Note: the PDK is modified. The flow below ran on ASAP7 with modified .lib files, in which the cells' delays, pin capacitances and power were randomly rescaled. The results are therefore not those of the original ASAP7. The other PDK files (.lef, .gds, wire RC) are unchanged.

<file path="config.mk">
export PLATFORM = asap7
export DESIGN_NAME = irq_encoder8_flat
export DESIGN_NICKNAME = d
export VERILOG_FILES = /design/src/rtl/irq_encoder8_pkg.sv /design/src/rtl/irq_encoder8_if.sv /design/src/rtl/irq_encoder8_prio_enc8.sv /design/src/rtl/irq_encoder8.sv /design/src/flat_wrapper.sv
export SDC_FILE = /design/constraint.sdc
export NUM_CORES = 1
export LEC_CHECK = 0
export ABC_AREA = 1
export BC_NLDM_LIB_FILES = /design/modified/asap7sc7p5t_AO_RVT_FF_nldm_211120.lib /design/modified/asap7sc7p5t_INVBUF_RVT_FF_nldm_220122.lib /design/modified/asap7sc7p5t_OA_RVT_FF_nldm_211120.lib /design/modified/asap7sc7p5t_SIMPLE_RVT_FF_nldm_211120.lib /design/modified/asap7sc7p5t_SEQ_RVT_FF_nldm_220123.lib
export BUFFER_PORTS_ARGS = -buffer_cell BUFx2_ASAP7_75t_R
export CORE_MARGIN = 2
export CORE_UTILIZATION = 51
export CORNER = BC
export DETAILED_ROUTE_END_ITERATION = 6
export GPL_TIMING_DRIVEN = 0
export PLACE_DENSITY = 0.76
export SLEW_MARGIN = 10
export SYNTH_ARGS = -nofsm -noshare
export SYNTH_HDL_FRONTEND = slang
export SYNTH_HIERARCHICAL = 1
export SYNTH_MINIMUM_KEEP_SIZE = 0
export SYNTH_SLANG_ARGS = --single-unit
</file>
<file path="constraint.sdc">
# times in ps, capacitances in fF
create_clock -name clk -period 128 [get_ports clk]
set_clock_uncertainty 10 [all_clocks]
set_input_delay 19.2 -clock clk [delete_from_list [all_inputs] [get_ports clk]]
set_output_delay 19.2 -clock clk [all_outputs]
set_load 2 [all_outputs]
</file>
<file path="src/rtl/irq_encoder8_pkg.sv">
// Shared types and constants for the irq_encoder8 request encoder.
// Holds the grant FSM state encoding and the index-to-one-hot helper used for acknowledge clears.
package irq_encoder8_pkg;
  localparam int REQ_W  = 8;
  localparam int CODE_W = 3;

  typedef enum logic {
    IDLE  = 1'b0,
    GRANT = 1'b1
  } state_t;

  function automatic logic [REQ_W-1:0] onehot(input logic [CODE_W-1:0] idx);
    onehot      = '0;
    onehot[idx] = 1'b1;
  endfunction
endpackage

</file>
<file path="src/rtl/irq_encoder8_if.sv">
// Request/acknowledge and encoded-grant bundle for irq_encoder8.
// The master side drives requests and acknowledges; the slave side (the encoder) drives the grant.
interface irq_encoder8_if;
  import irq_encoder8_pkg::*;

  logic [REQ_W-1:0] req;
  logic             ack;
  logic             out2;
  logic             out1;
  logic             out0;
  logic             valid;
  logic             ovf;

  modport master (
    output req, ack,
    input  out2, out1, out0, valid, ovf
  );

  modport slave (
    input  req, ack,
    output out2, out1, out0, valid, ovf
  );
endinterface

</file>
<file path="src/rtl/irq_encoder8_prio_enc8.sv">
// Combinational highest-set-bit encoder: bit 7 wins, any flags a nonzero input.
module prio_enc8
  import irq_encoder8_pkg::*;
(
  input  logic [REQ_W-1:0]  vec,
  output logic [CODE_W-1:0] idx,
  output logic              any
);

  // Scanning upward lets the highest set bit overwrite lower ones.
  always_comb begin
    idx = '0;
    for (int i = 0; i < REQ_W; i++) begin
      if (vec[i]) idx = CODE_W'(i);
    end
  end

  assign any = |vec;

endmodule

</file>
<file path="src/rtl/irq_encoder8.sv">
// Registered 8-to-3 priority encoder: captures request events into a pending set and
// grants the highest pending index, holding it without preemption until acknowledged.
module irq_encoder8
  import irq_encoder8_pkg::*;
#(
  parameter bit EDGE = 1'b1
) (
  input  logic          clk,
  input  logic          rst,
  irq_encoder8_if.slave bus
);

  logic [REQ_W-1:0]  req_d;
  logic [REQ_W-1:0]  pend;
  logic [REQ_W-1:0]  pend_n;
  logic [REQ_W-1:0]  cap;
  logic [REQ_W-1:0]  clr;
  logic [CODE_W-1:0] code;
  logic [CODE_W-1:0] code_n;
  logic [CODE_W-1:0] enc_idx;
  logic              enc_any;
  logic              valid;
  logic              valid_n;
  logic              ovf;
  state_t            state;
  state_t            state_n;

  prio_enc8 u_enc (
    .vec (pend),
    .idx (enc_idx),
    .any (enc_any)
  );

  assign cap    = EDGE ? (bus.req & ~req_d) : bus.req;
  assign clr    = (bus.ack && valid) ? onehot(code) : '0;
  // A capture on the bit being cleared keeps it pending.
  assign pend_n = (pend & ~clr) | cap;

  always_ff @(posedge clk) begin
    if (rst) begin
      req_d <= '0;
      pend  <= '0;
      code  <= '0;
      valid <= 1'b0;
      ovf   <= 1'b0;
      state <= IDLE;
    end else begin
      req_d <= bus.req;
      pend  <= pend_n;
      code  <= code_n;
      valid <= valid_n;
      ovf   <= ovf | (|(cap & pend & ~clr));
      state <= state_n;
    end
  end

  // Selection looks only at registered pending bits, never this cycle's captures.
  always_comb begin
    state_n = state;
    code_n  = code;
    valid_n = valid;
    case (state)
      IDLE: begin
        if (enc_any) begin
          code_n  = enc_idx;
          valid_n = 1'b1;
          state_n = GRANT;
        end
      end
      GRANT: begin
        if (bus.ack) begin
          valid_n = 1'b0;
          state_n = IDLE;
        end
      end
      default: state_n = IDLE;
    endcase
  end

  assign bus.out2  = code[2];
  assign bus.out1  = code[1];
  assign bus.out0  = code[0];
  assign bus.valid = valid;
  assign bus.ovf   = ovf;

endmodule

</file>
<file path="src/flat_wrapper.sv">
// flat-port wrapper written by rule: the top's interface ports become plain ports
module irq_encoder8_flat import irq_encoder8_pkg::*;
#(
  parameter bit EDGE = 1'b1
)
  (clk, rst, bus_req, bus_ack, bus_out2, bus_out1, bus_out0, bus_valid, bus_ovf);
  irq_encoder8_if bus_i ();
  input  logic clk;
  input  logic rst;
  input wire logic [$bits(bus_i.req)-1:0] bus_req;
  input wire logic [$bits(bus_i.ack)-1:0] bus_ack;
  output wire logic [$bits(bus_i.out2)-1:0] bus_out2;
  output wire logic [$bits(bus_i.out1)-1:0] bus_out1;
  output wire logic [$bits(bus_i.out0)-1:0] bus_out0;
  output wire logic [$bits(bus_i.valid)-1:0] bus_valid;
  output wire logic [$bits(bus_i.ovf)-1:0] bus_ovf;
  assign bus_i.req = bus_req;
  assign bus_i.ack = bus_ack;
  assign bus_out2 = bus_i.out2;
  assign bus_out1 = bus_i.out1;
  assign bus_out0 = bus_i.out0;
  assign bus_valid = bus_i.valid;
  assign bus_ovf = bus_i.ovf;
  irq_encoder8 #(.EDGE(EDGE)) u_core (.clk(clk), .rst(rst), .bus(bus_i));
endmodule
</file>
<file path="asap7_excerpts/config.mk">
# From asap7/config.mk (excerpt)
# A value set with ?= is a default, which the design's own settings replace.
export DONT_USE_CELLS          = *x1p*_ASAP7* *xp*_ASAP7*
export DONT_USE_CELLS          += SDF* ICG*
export MIN_ROUTING_LAYER       ?= M2
export MIN_CLK_ROUTING_LAYER   ?= M4
export MAX_ROUTING_LAYER       ?= M7
</file>
<file path="asap7_excerpts/tech.lef">
# From asap7/lef/asap7_tech_1x_201209.lef (excerpt)
LAYER M2
  TYPE ROUTING ;
  DIRECTION HORIZONTAL ;
  WIDTH 0.018 ;
  PITCH 0.045 0.036 ;
END M2
LAYER M3
  TYPE ROUTING ;
  DIRECTION VERTICAL ;
  PITCH 0.036 ;
  WIDTH 0.018 ;
END M3
LAYER M4
  TYPE ROUTING ;
  DIRECTION HORIZONTAL ;
  PITCH 0.048 ;
  WIDTH 0.024 ;
END M4
LAYER M5
  TYPE ROUTING ;
  DIRECTION VERTICAL ;
  PITCH 0.048 ;
  WIDTH 0.024 ;
END M5
LAYER M6
  TYPE ROUTING ;
  DIRECTION HORIZONTAL ;
  PITCH 0.064 ;
  WIDTH 0.032 ;
END M6
LAYER M7
  TYPE ROUTING ;
  DIRECTION VERTICAL ;
  PITCH 0.064 ;
  WIDTH 0.032 ;
  TYPE ROUTING ;
  DIRECTION VERTICAL ;
END M7
# From asap7/lef/asap7sc7p5t_28_R_1x_220121a.lef (excerpt)
SITE asap7sc7p5t
  CLASS CORE ;
  SIZE 0.054 BY 0.270 ;
END asap7sc7p5t
</file>
<file path="asap7_excerpts/setRC.tcl">
# From asap7/setRC.tcl (excerpt)
# kohm/um and fF/um, for estimates until the routed wires are extracted.
set_layer_rc -layer M2 -resistance 4.62311E-02 -capacitance 1.84542E-01
set_layer_rc -layer M3 -resistance 3.63251E-02 -capacitance 1.53955E-01
set_layer_rc -layer M4 -resistance 2.03083E-02 -capacitance 1.89434E-01
set_layer_rc -layer M5 -resistance 1.93005E-02 -capacitance 1.71593E-01
set_layer_rc -layer M6 -resistance 1.18619E-02 -capacitance 1.76146E-01
set_layer_rc -layer M7 -resistance 1.25311E-02 -capacitance 1.47030E-01
set_wire_rc -signal -resistance 3.23151E-02 -capacitance 1.73323E-01
set_wire_rc -clock -resistance 5.13971E-02 -capacitance 1.44549E-01
</file>
<file path="asap7_excerpts/modified/cells.lib">
/* modified .lib (not the original values) */
/* An excerpt, not the whole library; the values are the modified ones that the flow read. It holds,
   for a selection of cell families, the type with the most total area after synthesis (run 1). It
   also covers part of the worst setup path after synthesis (run 1). Delay tables are given for some
   arcs of that path, cut to the rows and columns near its slews and loads. Further tables are
   examples, with their first few index points only. All files have the units and conditions of the
   first. Other cells, attributes and tables are omitted. */
/* /design/modified/asap7sc7p5t_AO_RVT_FF_nldm_211120.lib (modified) */
library (asap7sc7p5t_AO_RVT_FF_nldm_211120) {
  delay_model : table_lookup;
  capacitive_load_unit (1,ff);
  leakage_power_unit : "1pW";
  time_unit : "1ps";
  voltage_unit : "1V";
  nom_voltage : 0.77;
  lu_table_template (delay_template_7x7_x1) {
    variable_1 : input_net_transition;
    variable_2 : total_output_net_capacitance;
  }
  power_lut_template (power_template_7x7_x1) {
    variable_1 : input_transition_time;
    variable_2 : total_output_net_capacitance;
  }
  cell (AOI21x1_ASAP7_75t_R) {
    area : 0.11664;
    leakage_power () {
      value : 57.3627;
    }
    pin (Y) {
      direction : output;
      function : "(!A1 * !B) + (!A2 * !B)";
      timing () {
        related_pin : "A1";
        timing_sense : negative_unate;
        timing_type : combinational;
        cell_rise (delay_template_7x7_x1) {
          index_1 ("5, 10");
          index_2 ("0.36, 0.72");
          values ( \
            "4.77451, 5.6035", \
            "5.52668, 6.44826" \
          );
        }
      }
      internal_power () {
        related_pin : "B";
        when : "(!A1 * !A2)";
        rise_power (power_template_7x7_x1) {
          index_1 ("5, 10");
          index_2 ("0.36, 0.72, 1.44");
          values ( \
            "0.37352, 0.379019, 0.384735", \
            "0.367234, 0.370285, 0.375667" \
          );
        }
      }
    }
    pin (A1) {
      direction : input;
      capacitance : 1.07862;
    }
    pin (A2) {
      direction : input;
      capacitance : 0.9481;
    }
    pin (B) {
      direction : input;
      capacitance : 1.08021;
    }
  }
}
/* /design/modified/asap7sc7p5t_INVBUF_RVT_FF_nldm_220122.lib (modified) */
library (asap7sc7p5t_INVBUF_RVT_FF_nldm_211120) {
  lu_table_template (delay_template_7x7_x1) {
    variable_1 : input_net_transition;
    variable_2 : total_output_net_capacitance;
  }
  cell (BUFx2_ASAP7_75t_R) {
    area : 0.0729;
    pin (Y) {
      direction : output;
      function : "A";
      timing () {
        related_pin : "A";
        timing_sense : positive_unate;
        timing_type : combinational;
        cell_rise (delay_template_7x7_x1) {
          index_1 ("5, 10, 20");
          index_2 ("1.44, 2.88, 5.76");
          values ( \
            "9.49642, 11.2079, 14.2427", \
            "10.6375, 12.3446, 15.3813", \
            "12.6597, 14.3561, 17.3851" \
          );
        }
      }
    }
    pin (A) {
      direction : input;
      capacitance : 0.525108;
    }
  }
  cell (BUFx6f_ASAP7_75t_R) {
    area : 0.1458;
    leakage_power () {
      value : 187.87;
    }
    pin (Y) {
      direction : output;
      function : "A";
    }
    pin (A) {
      direction : input;
      capacitance : 1.21318;
    }
  }
  cell (INVx1_ASAP7_75t_R) {
    area : 0.04374;
    leakage_power () {
      value : 41.4226;
    }
    pin (Y) {
      direction : output;
      function : "!A";
    }
    pin (A) {
      direction : input;
      capacitance : 0.758925;
    }
  }
  cell (INVx2_ASAP7_75t_R) {
    area : 0.05832;
    pin (Y) {
      direction : output;
      function : "!A";
      timing () {
        related_pin : "A";
        timing_sense : negative_unate;
        timing_type : combinational;
        cell_rise (delay_template_7x7_x1) {
          index_1 ("5, 10, 20");
          index_2 ("2.88, 5.76, 11.52");
          values ( \
            "6.08326, 9.5262, 16.2699", \
            "7.59105, 10.9741, 17.7679", \
            "10.024, 14.0966, 20.8873" \
          );
        }
      }
    }
    pin (A) {
      direction : input;
      capacitance : 1.4657;
    }
  }
}
/* /design/modified/asap7sc7p5t_OA_RVT_FF_nldm_211120.lib (modified) */
library (asap7sc7p5t_OA_RVT_FF_nldm_211120) {
  lu_table_template (delay_template_7x7_x1) {
    variable_1 : input_net_transition;
    variable_2 : total_output_net_capacitance;
  }
  power_lut_template (power_template_7x7_x1) {
    variable_1 : input_transition_time;
    variable_2 : total_output_net_capacitance;
  }
  cell (OA211x2_ASAP7_75t_R) {
    area : 0.11664;
    pin (Y) {
      direction : output;
      function : "(A1 * B * C) + (A2 * B * C)";
      timing () {
        related_pin : "A2";
        timing_sense : positive_unate;
        timing_type : combinational;
        cell_rise (delay_template_7x7_x1) {
          index_1 ("5, 10");
          index_2 ("1.44, 2.88");
          values ( \
            "11.3467, 13.0897", \
            "12.0677, 13.7842" \
          );
        }
      }
    }
    pin (A1) {
      direction : input;
      capacitance : 0.443756;
    }
    pin (A2) {
      direction : input;
      capacitance : 0.467744;
    }
    pin (B) {
      direction : input;
      capacitance : 0.358354;
    }
    pin (C) {
      direction : input;
      capacitance : 0.366754;
    }
  }
  cell (OAI21x1_ASAP7_75t_R) {
    area : 0.11664;
    leakage_power () {
      value : 130.036;
    }
    pin (Y) {
      direction : output;
      function : "(!A1 * !A2) + (!B)";
      internal_power () {
        related_pin : "B";
        when : "(!A1 * A2)";
        rise_power (power_template_7x7_x1) {
          index_1 ("5, 10");
          index_2 ("0.72, 1.44");
          values ( \
            "0.466264, 0.47528", \
            "0.455463, 0.460903" \
          );
        }
      }
    }
    pin (A1) {
      direction : input;
      capacitance : 1.01615;
    }
    pin (A2) {
      direction : input;
      capacitance : 0.884714;
    }
    pin (B) {
      direction : input;
      capacitance : 1.13069;
    }
  }
}
/* /design/modified/asap7sc7p5t_SIMPLE_RVT_FF_nldm_211120.lib (modified) */
library (asap7sc7p5t_SIMPLE_RVT_FF_nldm_250407) {
  lu_table_template (delay_template_7x7) {
    variable_1 : input_net_transition;
    variable_2 : total_output_net_capacitance;
  }
  cell (AND2x2_ASAP7_75t_R) {
    area : 0.08748;
    cell_leakage_power : 72.1977;
    leakage_power () {
      value : 72.1977;
    }
    pin (Y) {
      direction : output;
      function : "(A * B)";
      timing () {
        related_pin : "B";
        timing_sense : positive_unate;
        timing_type : combinational;
        cell_fall (delay_template_7x7) {
          index_1 ("5, 10, 20");
          index_2 ("1.44, 2.88, 5.76");
          values ( \
            "9.47199, 10.9974, 13.5952", \
            "10.5886, 12.1141, 14.7144", \
            "12.7633, 14.2784, 16.8901" \
          );
        }
      }
    }
    pin (A) {
      direction : input;
      capacitance : 0.616424;
    }
    pin (B) {
      direction : input;
      capacitance : 0.628942;
    }
  }
  cell (NAND2x1_ASAP7_75t_R) {
    area : 0.08748;
    cell_leakage_power : 78.1344;
    leakage_power () {
      value : 78.1344;
    }
    pin (Y) {
      direction : output;
      function : "(!A) + (!B)";
    }
    pin (A) {
      direction : input;
      capacitance : 1.32715;
    }
    pin (B) {
      direction : input;
      capacitance : 1.32908;
    }
  }
  cell (NAND2x2_ASAP7_75t_R) {
    area : 0.1458;
    pin (Y) {
      direction : output;
      function : "(!A) + (!B)";
      timing () {
        related_pin : "A";
        timing_sense : negative_unate;
        timing_type : combinational;
        cell_fall (delay_template_7x7) {
          index_1 ("5, 10, 20");
          index_2 ("1.44, 2.88");
          values ( \
            "3.10373, 3.93637", \
            "3.55962, 4.48647", \
            "4.15526, 5.22539" \
          );
        }
      }
    }
    pin (A) {
      direction : input;
      capacitance : 2.58188;
    }
    pin (B) {
      direction : input;
      capacitance : 2.73276;
    }
  }
  cell (NOR2x1_ASAP7_75t_R) {
    area : 0.08748;
    cell_leakage_power : 48.1665;
    leakage_power () {
      value : 48.1665;
    }
    pin (Y) {
      direction : output;
      function : "(!A * !B)";
      timing () {
        related_pin : "A";
        timing_sense : negative_unate;
        timing_type : combinational;
        cell_rise (delay_template_7x7) {
          index_1 ("5, 10, 20");
          index_2 ("0.72, 1.44");
          values ( \
            "5.28561, 6.75721", \
            "6.23502, 7.75359", \
            "7.45817, 9.26872" \
          );
        }
      }
    }
    pin (A) {
      direction : input;
      capacitance : 1.29643;
    }
    pin (B) {
      direction : input;
      capacitance : 1.31399;
    }
  }
}
/* /design/modified/asap7sc7p5t_SEQ_RVT_FF_nldm_220123.lib (modified) */
library (asap7sc7p5t_SEQ_RVT_FF_nldm_220123) {
  lu_table_template (delay_template_7x7) {
    variable_1 : input_net_transition;
    variable_2 : total_output_net_capacitance;
  }
  power_lut_template (passive_power_template_7x1) {
    variable_1 : input_transition_time;
  }
  cell (DFFHQNx1_ASAP7_75t_R) {
    area : 0.2916;
    leakage_power () {
      value : 110.01;
    }
    pin (QN) {
      direction : output;
      function : "IQN";
      timing () {
        related_pin : "CLK";
        timing_sense : non_unate;
        timing_type : rising_edge;
        cell_rise (delay_template_7x7) {
          index_1 ("5, 10");
          index_2 ("1.44, 2.88");
          values ( \
            "27.4438, 31.4743", \
            "28.5783, 32.6134" \
          );
        }
      }
    }
    pin (CLK) {
      direction : input;
      capacitance : 0.422828;
      internal_power () {
        when : "(!D * !QN)";
        fall_power (passive_power_template_7x1) {
          index_1 ("5, 10");
          values ( \
            "0.729938, 0.724046" \
          );
        }
      }
    }
    pin (D) {
      direction : input;
      capacitance : 0.503293;
    }
    ff (IQN,IQNN) {
      clocked_on : "CLK";
      next_state : "!D";
    }
  }
}
</file>
(results with the modified .lib)
[Use of the excerpt's cells after synthesis (run 1)]
Cells by type
  DFFHQNx1: count 22, total area 6.415 sq um
  OAI21x1: count 15, total area 1.750 sq um
  AOI21x1: count 10, total area 1.166 sq um
  NAND2x1: count 13, total area 1.137 sq um
  AND2x2: count 10, total area 0.875 sq um
  INVx1: count 14, total area 0.612 sq um
  OA211x2: count 5, total area 0.583 sq um
  NOR2x1: count 6, total area 0.525 sq um
  BUFx6f: count 2, total area 0.292 sq um
  BUFx2: count 3, total area 0.219 sq um
  INVx2: count 3, total area 0.175 sq um
  NAND2x2: count 1, total area 0.146 sq um
  other types (10): count 20, total area 2.479 sq um
  total: count 124, total area 16.373 sq um

[Worst setup path after synthesis (run 1), arc by arc]
OpenSTA, ideal clock, no wires.
Start of the path
  kind: reg-to-reg
  clock arrival at the launching flip-flop: 0.0 ps
Arc by arc
  DFFHQNx1: arc CLK->QN, transitions rise->rise, slew at the input 0.0 ps, output load 2.01 fF, arc delay 27.9 ps
  INVx1: arc A->Y, transitions rise->fall, slew at the input 15.4 ps, output load 2.60 fF, arc delay 10.9 ps
  INVx2: arc A->Y, transitions fall->rise, slew at the input 14.2 ps, output load 3.53 fF, arc delay 9.4 ps
  AND3x4: arc B->Y, transitions rise->rise, slew at the input 12.2 ps, output load 5.46 fF, arc delay 16.7 ps
  NAND2x2: arc A->Y, transitions rise->fall, slew at the input 9.8 ps, output load 2.75 fF, arc delay 4.4 ps
  AND2x2: arc B->Y, transitions fall->fall, slew at the input 5.2 ps, output load 1.23 fF, arc delay 9.3 ps
  INVx1: arc A->Y, transitions fall->rise, slew at the input 4.7 ps, output load 1.40 fF, arc delay 6.2 ps
  OA211x2: arc A2->Y, transitions rise->rise, slew at the input 9.0 ps, output load 0.53 fF, arc delay 10.8 ps
  BUFx2: arc A->Y, transitions rise->rise, slew at the input 4.5 ps, output load 0.50 fF, arc delay 8.3 ps
End of the path
  data arrival time: 103.8 ps
  data required time: 107.1 ps
  path slack: 3.3 ps

(results with the modified .lib)
==> key figures, run 1 <==
Run status
  • Status: finished, final reports clean

Layout
  • Layout area overhead: 25.0%
  • Final nets: 174
  • Antenna cell count: 0
  • Design Area, Final: 20.5 sq um
  • Share of post-route cells with drive strength above 1: 0.475
  • Cell Count, Final, Fillers Out: 202

STA
  • Fmax: 8040 MHz
  • Relative slew margins: 0.905
  • TNS Setup: 0 ps
  • Final hold vios: 0
  • Slew @ Worst Pin: 30.2 ps
  • Endpoints failing setup: 0
  • RSZ-0062 raised after global routing: no
  • Crit path time final: 124 ps
  • Period Utilization, post-route: 0.972
  • Fin. max-slew vios: 0

Synth
  • Syn Nets: 135
  • Yosys warns: 34
  • Sequential-to-total area share from yosys stat: 0.392
  • Post-synth ARST share: 0
  • Syn Std Cell Area: 16.4 sq um
  • Most used DFF post-synth: DFFHQNx1
  • Cells after synthesis: 124
  • Syn avg cell area: 0.132 sq um
  • Distinct cells, synth: 22
  • Yosys reg bits: 22

Route
  • WL M3: 124 microns
  • WL M2: 99 microns
  • Final ANT Viol Nets: 0
  • Pre-antenna DRT Iters: 2
  • Routed vias: 1047
  • M4 Routed Length: 18 microns
  • Vias/cell: 5.18
  • DR WL/cell: 1.28 microns
  • DRC violations left: 0
  • Starting DRT DRC Count: 12
  • Final WL: 258 microns

Worst setup path
  • Crit path arrival time: 134 ps
  • End of the critical path: u_core/code[1]
  • Endpoint class of the critical path: flip-flop
  • R2R Path End: u_core/code[1]
  • Cells along the critical path: INVx1 -> NOR2x2 -> AND3x4 -> NAND2x2 -> AND2x2 -> INVx1 -> OA211x2 -> BUFx2
  • CP Data Required Time: 137 ps
  • Worst path slowest cell: DFFHQNx1
  • CP Launch Point: u_core/pend[7]
  • Crit-path max cell delay: 28 ps
  • Worst setup SP type: flip-flop
  • FF-to-FF Start: u_core/pend[7]
  • Worst reg2reg path depth: 8
  • R2R Setup Slk: 4 ps
  • Critical path peak fanout: 5
  • CP Class: reg -> reg
  • Most frequent CP cell: INVx1

Clocking
  • H-tree levels: 1
  • Num CTS Buffers: 3
  • Clk sinks: 22
  • Root buf cell: BUFx2
  • CTS tree: done
  • Clock Pin Slew Worst Setup and Hold Paths: 18 ps
  • Insertion delay to the later sink of the worst-skew pair: 24 ps
  • Worst-case clock buffer depth: 2

Global route
  • First-pass GRT wire length: 440 microns
  • GR Overflow Total: 0
  • Largest net degree at the start of global routing: 13
  • Gr usage total: 0.0373
  • Vias in the first global route: 1046

Floorplan
  • Initial Utilization: 0.545
  • Die Area: 93.4 sq um
  • Core Rows: 20
  • Ports: 16
  • DIE WIDTH: 9.67 microns
  • Die height: 9.67 microns
  • Core area: 30.0 sq um

Pwr
  • VDD IR max: 14.2 mV
  • P_leak: 0.0107 uW
  • Overall power: 584 uW
  • PwrDens: 28500 nW/um^2

Placed design
  • Port Buf Inserts: 14
  • DP Wirelength: 202 microns
  • GP Congestion: 0.485
  • Cell total after placement: 178
  • Area post-placement: 18.6 sq um

Run
  • Max_cap viols: 0

Hold path
  • Hold WC Path Type: in -> reg
[metal layers]
metal  global-route usage  up-vias  share of wire
M7                      0        -              0
M2                 0.0729      540           0.38
M3                 0.0739       32           0.48
M6                      0        0              0
M5                 0.0204        0          0.062
M1                      -      462              -
M4                 0.0148       13          0.070
[cell usage in the layout (no fill, tap or decap)]
cell type	count
INVx1	12
INVx5	1
BUFx2	38
AND2x2	10
AOI21x1	10
BUFx6f	2
NAND3x1	2
INVx2	5
BUFx3	4
AO21x1	3
OAI21x1	15
OAI22x1	2
NAND2x1	13
OA211x2	5
INVx4	3
DFFHQNx1	22
INVx3	3
NAND2x2	1
NAND3x2	1
NOR2x2	1
BUFx8	1
NOR2x1	6
AND3x4	2
[critical path: cells and delay by family (launching register included)]
family                 cells  cell delay [ps]
and+or+nand+nor            4               39
AOI/OAI and AO/OA          1               11
DFF                        1               28
buffers and inverters      3               29
[final cells by class]
type | count | area [sq um]
repair buffers | 34 | 2.51
flip-flops and latches | 22 | 6.42
multi-input cells | 71 | 7.90
plain buffers | 7 | 0.685
fillers | 169 | 9.56
clock buffers | 4 | 0.394
inverters | 24 | 1.40
well taps | 40 | 1.17
[how the worst min path moves through the flow]
stage | startpoint | endpoint | cells past startpoint
final | bus_ack | u_core/pend[3] | 4
after global routing | bus_ack | u_core/pend[1] | 4
after CTS | bus_req[5] | u_core/req_d[5] | 3
after detailed placement | rst | u_core/bus.ovf | 2
after global placement | rst | u_core/bus.ovf | 2
after floorplan | bus_req[0] | u_core/req_d[0] | 1
[where the power goes]
| part | total, uW | internal [uW] | leakage (uW) | switching [uW] |
|---|---|---|---|---|
| Clock | 117 | 46.9 | 0.000204 | 69.9 |
| Combinational | 167 | 72.4 | 0.00790 | 94.4 |
| Sequential | 300 | 281 | 0.00255 | 19.9 |
[registers in the layout, summed over array words and instances (netlist names)]
register	count
u_core/pend	8
u_core/req_d	8
u_core/code	3
u_core/bus.ovf	1
u_core/bus.valid	1
u_core/state	1
[per-stage QoR]
stage / hold slack [ps] / utilization / worst slack (ps)
6_report: 5.80 / 0.682 / 3.62
2_1_floorplan: 9.91 / - / 3.28
5_1_grt: 5.23 / 0.682 / 0.654
4_1_cts: 0.122 / 0.658 / 1.66
3_3_place_gp: 17.1 / 0.618 / -0.739
3_5_place_dp: 17.2 / 0.618 / -1.89
[cell usage after synthesis (3+ instances only)]
cell type  instances  share of area
INVx2              3          0.011
INVx4              3          0.016
AO21x1             3          0.016
AND2x2            10          0.053
NOR2x1             6          0.032
AOI21x1           10          0.071
INVx3              3          0.013
INVx1             14          0.037
NAND2x1           13          0.069
DFFHQNx1          22           0.39
BUFx2              3          0.013
OAI21x1           15           0.11
OA211x2            5          0.036
[cell families (layout without fill, tap and decap cells)]
group           after synthesis  count (layout)  share of synthesized area
flops                        22              22                      0.392
compound gates               35              35                      0.248
buf+inv                      31              69                      0.126
simple gates                 36              36                      0.235
[what timing repair did]
action                     in CTS  in global routing
gates resized for setup         1                  1
hold buffers                   11                  7
setup buffers                   0                  2
hold endpoints to repair       17                  7
cloned                          0                  0
setup endpoints to repair       2                  3
pin swaps                       0                  0
No activity file was read; power rests on OpenSTA's default activity.
==> inputs of run 2 (changes only) <==
--- a/config.mk
+++ b/config.mk
@@ -9,11 +9,12 @@
 export BC_NLDM_LIB_FILES = /design/modified/asap7sc7p5t_AO_RVT_FF_nldm_211120.lib /design/modified/asap7sc7p5t_INVBUF_RVT_FF_nldm_220122.lib /design/modified/asap7sc7p5t_OA_RVT_FF_nldm_211120.lib /design/modified/asap7sc7p5t_SIMPLE_RVT_FF_nldm_211120.lib /design/modified/asap7sc7p5t_SEQ_RVT_FF_nldm_220123.lib
 export BUFFER_PORTS_ARGS = -buffer_cell BUFx2_ASAP7_75t_R
 export CORE_MARGIN = 2
-export CORE_UTILIZATION = 51
+export CORE_UTILIZATION = 53
 export CORNER = BC
+export CTS_BUF_LIST = BUFx8_ASAP7_75t_R
 export DETAILED_ROUTE_END_ITERATION = 6
 export GPL_TIMING_DRIVEN = 0
-export PLACE_DENSITY = 0.76
+export PLACE_DENSITY = 0.78
 export SLEW_MARGIN = 10
 export SYNTH_ARGS = -nofsm -noshare
 export SYNTH_HDL_FRONTEND = slang
(results with the modified .lib)
==> run 2 against run 1 <==
Against the previous run:
- sequential cell count unchanged
- via count down 0.86%
- critical path type unchanged
- largest cell class unchanged
- core utilization up 4.2 points
- design area down 1.1%
- global-route usage down 0.066 points
- combinational power about the same
- die area down 2.2%
- first-iteration DRC count down 33%
- wire length down 0.78%
- non-clock buffer count down 7
==> key figures, run 2 (synthesis gave the netlist of run 1 again) <==
Worst setup path
  • Bufs and invs on worst path: 3
  • Worst setup SP type: flip-flop
  • Crit-path max cell delay: 32 ps
  • Worst path top cell family by delay: simple AND/OR/NAND/NOR gates
  • Worst path slowest cell: DFFHQNx1
  • FF-to-FF Start: u_core/pend[3]
  • R2R Setup Slk: 3 ps
  • R2R Path End: u_core/code[1]
  • Worst reg2reg path depth: 8
  • Critical path peak fanout: 5
  • CP Data Required Time: 139 ps
  • CP Launch Point: u_core/pend[3]
  • Cells along the critical path: INVx2 -> NOR2x1 -> AND3x4 -> NAND2x2 -> AND2x2 -> INVx1 -> OA211x2 -> BUFx2
  • Crit path arrival time: 135 ps
  • CP Class: reg -> reg
  • Endpoint class of the critical path: flip-flop

Clocking
  • Worst-case clock buffer depth: 2
  • Insertion delay to the later sink of the worst-skew pair: 25 ps
  • Num CTS Buffers: 3
  • CTS tree: done
  • Clock Pin Slew Worst Setup and Hold Paths: 8 ps
  • Clk sinks: 22
  • Root buf cell: BUFx8
  • H-tree levels: 1

Layout
  • Fill cells: 128
  • Most frequent cells in the layout: BUFx2, DFFHQNx1, OAI21x1
  • Layout area overhead: 23.7%
  • Biggest regs: u_core/pend (8), u_core/req_d (8), u_core/code (3)
  • Design Area, Final: 20.3 sq um
  • Final nets: 167
  • Commonest non-fill, non-tap cell in the layout: BUFx2
  • Antenna cell count: 0
  • Share of post-route cells with drive strength above 1: 0.465
  • Layout Utilization: 0.724

Floorplan
  • Core Rows: 19
  • Ports: 16
  • DIE WIDTH: 9.56 microns
  • Die height: 9.56 microns
  • Die Area: 91.4 sq um
  • Core area: 28.0 sq um
  • Initial Utilization: 0.585

Global route
  • Largest net degree at the start of global routing: 13
  • First-pass GRT wire length: 428 microns
  • Gr usage total: 0.0366
  • GR Overflow Total: 0
  • Vias in the first global route: 1044

Hold path
  • Hold_sp: rst
  • Hold Path Sink: u_core/pend[6]
  • Hold WC Path Type: in -> reg
  • Worst hold path stage count: 3

Placed design
  • GP Congestion: 0.490
  • Port Buf Inserts: 14
  • Area post-placement: 18.5 sq um
  • Place WS: -1.69 ps
  • DP Wirelength: 197 microns

STA
  • Crit path time final: 125 ps
  • TNS Setup: 0 ps
  • Fin. max-slew vios: 0
  • Period Utilization, post-route: 0.973
  • Slew @ Worst Pin: 29.8 ps
  • Final worst slack: 3.45 ps
  • RSZ-0062 raised after global routing: no
  • Final hold vios: 0
  • Relative slew margins: 0.907
  • Endpoints failing setup: 0
  • Fmax: 8030 MHz

Route
  • DR WL/cell: 1.33 microns
  • Vias/cell: 5.38
  • Routed vias: 1038
  • DRC violations left: 0
  • Final ANT Viol Nets: 0
  • Final WL: 256 microns
  • Starting DRT DRC Count: 8
  • Pre-antenna DRT Iters: 4

Run status
  • Status: finished, final reports clean

Run
  • Max_cap viols: 0

Pwr
  • P_leak: 0.0107 uW
  • VDD IR max: 14.7 mV
  • PwrDens: 31600 nW/um^2
  • Overall power: 641 uW
==> run 2: layer usage <==
metal	vias up	GRT usage	routed length (microns)
M1	448	-	-
M2	539	0.0671	91
M3	38	0.0757	125
M4	13	0.0181	25
M5	0	0.0174	13
M6	0	0	0
M7	-	0	0
==> run 2: worst min-delay path, stage by stage <==
cell and delay (ps):
BUFx2 8, BUFx6f 10, AOI21x1 5
==> run 2: area by class of cell <==
class,instances,area (sq um),share of cell area
clock buffers,4,0.700,0.0346
inverters,24,1.43,0.0706
plain buffers,7,0.685,0.0338
repair buffers,27,2.01,0.0994
multi-input cells,71,7.90,0.390
flip-flops and latches,22,6.42,0.317
well taps,38,1.11,0.0547
==> run 2: timing repair <==
| item | in CTS | in global routing |
|---|---|---|
| hold buffers | 10 | 0 |
| setup buffers | 0 | 3 |
| setup endpoints to repair | 1 | 3 |
| gates resized for setup | 1 | 3 |
| hold endpoints to repair | 17 | 0 |
==> run 2: where the power goes <==
group,switching [uW],internal [uW]
registers,20.5,284
logic,94.1,70.5
clock network,72.7,99.0
total,187,453
==> run 2: worst max-delay path by stage <==
stage | endpoint | cells past startpoint | slack [ps]
2_1_floorplan | u_core/code[1] | 8 | 3
3_3_place_gp | u_core/code[1] | 8 | -0.8
3_5_place_dp | u_core/code[1] | 8 | -2
4_1_cts | u_core/code[1] | 8 | 0.2
5_1_grt | u_core/code[1] | 8 | 0.05
6_report | u_core/code[1] | 8 | 3
==> run 2: metrics by stage <==
step           cells  hold WS, ps
2_1_floorplan    124         9.91
3_3_place_gp     176         17.1
3_5_place_dp     176         17.3
4_1_cts          190       0.0415
5_1_grt          193       0.0405
6_report         193        0.177
==> inputs of run 3 (changes only) <==
--- a/config.mk
+++ b/config.mk
@@ -14,7 +14,7 @@
 export CTS_BUF_LIST = BUFx8_ASAP7_75t_R
 export DETAILED_ROUTE_END_ITERATION = 6
 export GPL_TIMING_DRIVEN = 0
-export PLACE_DENSITY = 0.78
+export PLACE_DENSITY_LB_ADDON = 0.3
 export SLEW_MARGIN = 10
 export SYNTH_ARGS = -nofsm -noshare
 export SYNTH_HDL_FRONTEND = slang
(results with the modified .lib)
==> run 3 against run 2 <==
Against the previous run:
- worst setup slack gained 0.32 ps
- final cell count is the same
- combinational power is essentially flat
- non-clock buffer count is the same
- sequential cell count is the same
- largest cell class unchanged
- largest power group unchanged
==> key figures, run 3 (synthesis gave the netlist of run 1 again) <==
Run status
  • Status: finished, final reports clean

Layout
  • Final nets: 167
  • Biggest regs: u_core/pend (8), u_core/req_d (8), u_core/code (3)
  • Most frequent cells in the layout: BUFx2, DFFHQNx1, OAI21x1
  • Fill cells: 148
  • Register cell area after layout: 6.42 sq um
  • Commonest non-fill, non-tap cell in the layout: BUFx2
  • Layout area overhead: 23.4%
  • Layout Utilization: 0.722
  • Share of post-route cells with drive strength above 1: 0.458
  • Antenna cell count: 0
  • Cell Count, Final, Fillers Out: 193
  • Area of the multi-input gates: 7.90 sq um

Route
  • Routed vias: 1025
  • Pre-antenna DRT Iters: 3
  • DRC violations left: 0
  • Final ANT Viol Nets: 0
  • Starting DRT DRC Count: 3
  • DR WL/cell: 1.33 microns
  • Vias/cell: 5.31
  • Final WL: 257 microns

Global route
  • Largest net degree at the start of global routing: 13
  • GR Overflow Total: 0
  • Vias in the first global route: 1004
  • First-pass GRT wire length: 438 microns
  • Gr usage total: 0.0374

Floorplan
  • DIE WIDTH: 9.56 microns
  • Die Area: 91.4 sq um
  • Core Rows: 19
  • Die height: 9.56 microns
  • Ports: 16
  • Core area: 28.0 sq um
  • Initial Utilization: 0.585

Pwr
  • Psw: 187 uW
  • Clock power share: 0.269
  • P_leak: 0.0107 uW
  • Combinational power share: 0.256
  • PwrDens: 31600 nW/um^2
  • Sw Ratio: 0.293
  • Cell-internal power: 452 uW
  • VDD IR max: 15.1 mV
  • Seq pwr share: 0.475

Placed design
  • DP Wirelength: 206 microns
  • Port Buf Inserts: 14
  • Cell total after placement: 176
  • GP Congestion: 0.485

STA
  • Fin. max-slew vios: 0
  • Fmax: 8050 MHz
  • RSZ-0062 raised after global routing: no
  • Period Utilization, post-route: 0.971
  • Crit path time final: 124 ps
  • TNS Setup: 0 ps
  • Final hold vios: 0
  • Slew @ Worst Pin: 30.7 ps
  • Endpoints failing setup: 0
  • Relative slew margins: 0.904

Clocking
  • Clock Pin Slew Worst Setup and Hold Paths: 11 ps
  • Worst-case clock buffer depth: 2
  • CTS tree: done
  • Num CTS Buffers: 3
  • Insertion delay to the later sink of the worst-skew pair: 26 ps
  • H-tree levels: 1
  • Clk sinks: 22
  • Root buf cell: BUFx8

Hold path
  • Hold WC Path Type: in -> reg
  • Worst hold path stage count: 3

Worst setup path
  • CP Data Required Time: 139 ps
  • Worst setup SP type: flip-flop
  • Endpoint class of the critical path: flip-flop
  • Worst reg2reg path depth: 8
  • Crit path arrival time: 135 ps
  • CP Class: reg -> reg
  • Critical path peak fanout: 5

Run
  • Max_cap viols: 0
## run 3: changes by cell type in the layout (fill, tap and decap cells not counted)
cell	change
BUFx2	+2
BUFx3	-2
INVx1	+1
INVx2	-1
## run 3: through the flow
step	total power, uW	hold WS, ps	area [sq um]	setup slack (ps)
finish	639	0.729	20.2	3.77
global route	657	0.330	20.2	0.466
CTS	640	0.258	19.9	0.599
detailed placement	465	17.3	18.5	-0.854
global placement	463	17.1	18.5	-0.464
floorplan	439	9.91	16.4	3.28
## run 3: layout make-up
cell class                      instances  area share
Buffer                                  7      0.0339
Clock buffer                            4      0.0346
Inverter                               24      0.0700
Multi-Input combinational cell         71       0.391
Sequential cell                        22       0.317
Tap cell                               38      0.0548
Timing Repair Buffer                   27      0.0981
## run 3: critical path, stage by stage (launching register included)
cell and delay, ps:
DFFHQNx1 25, INVx1 15, NOR2x2 9, AND3x4 14, NAND2x2 6, AND2x2 11, INVx2 5, OA211x2 13
BUFx3 8
## run 3: path summary, 6_finish.rpt
check | startpoint | to | slack, ps
setup / recovery | u_core/pend[7] | u_core/code[2] | 4
hold / removal | bus_req[1] | u_core/req_d[1] | 0.7
setup reg to reg | u_core/pend[7] | u_core/code[2] | 4
hold reg to reg | u_core/req_d[5] | u_core/pend[5] | 19
## run 3: power groups by stage
stage          Combinational, uW  Sequential, uW  Clock [uW]
3_3_place_gp                 154             309           0
6_report                     164             303         172
5_1_grt                      172             304         180
4_1_cts                      162             304         174
2_1_floorplan                131             308           0
3_5_place_dp                 156             309           0
## run 3: repair_timing
action	4_1_cts	5_1_grt
endpoints found under the setup margin	0	3
resized for setup	0	3
hold buffers	9	3
endpoints found under the hold margin	17	5
setup buffers	0	1
## run 3: layer usage
| layer | up-vias | track usage | wire [microns] |
|---|---|---|---|
| M4 | 12 | 0.0140 | 14 |
| M2 | 540 | 0.0772 | 105 |
| M3 | 25 | 0.0757 | 124 |
| M7 | - | 0 | 0 |
| M6 | 0 | 0 | 0 |
| M5 | 0 | 0.0142 | 12 |
| M1 | 448 | - | - |
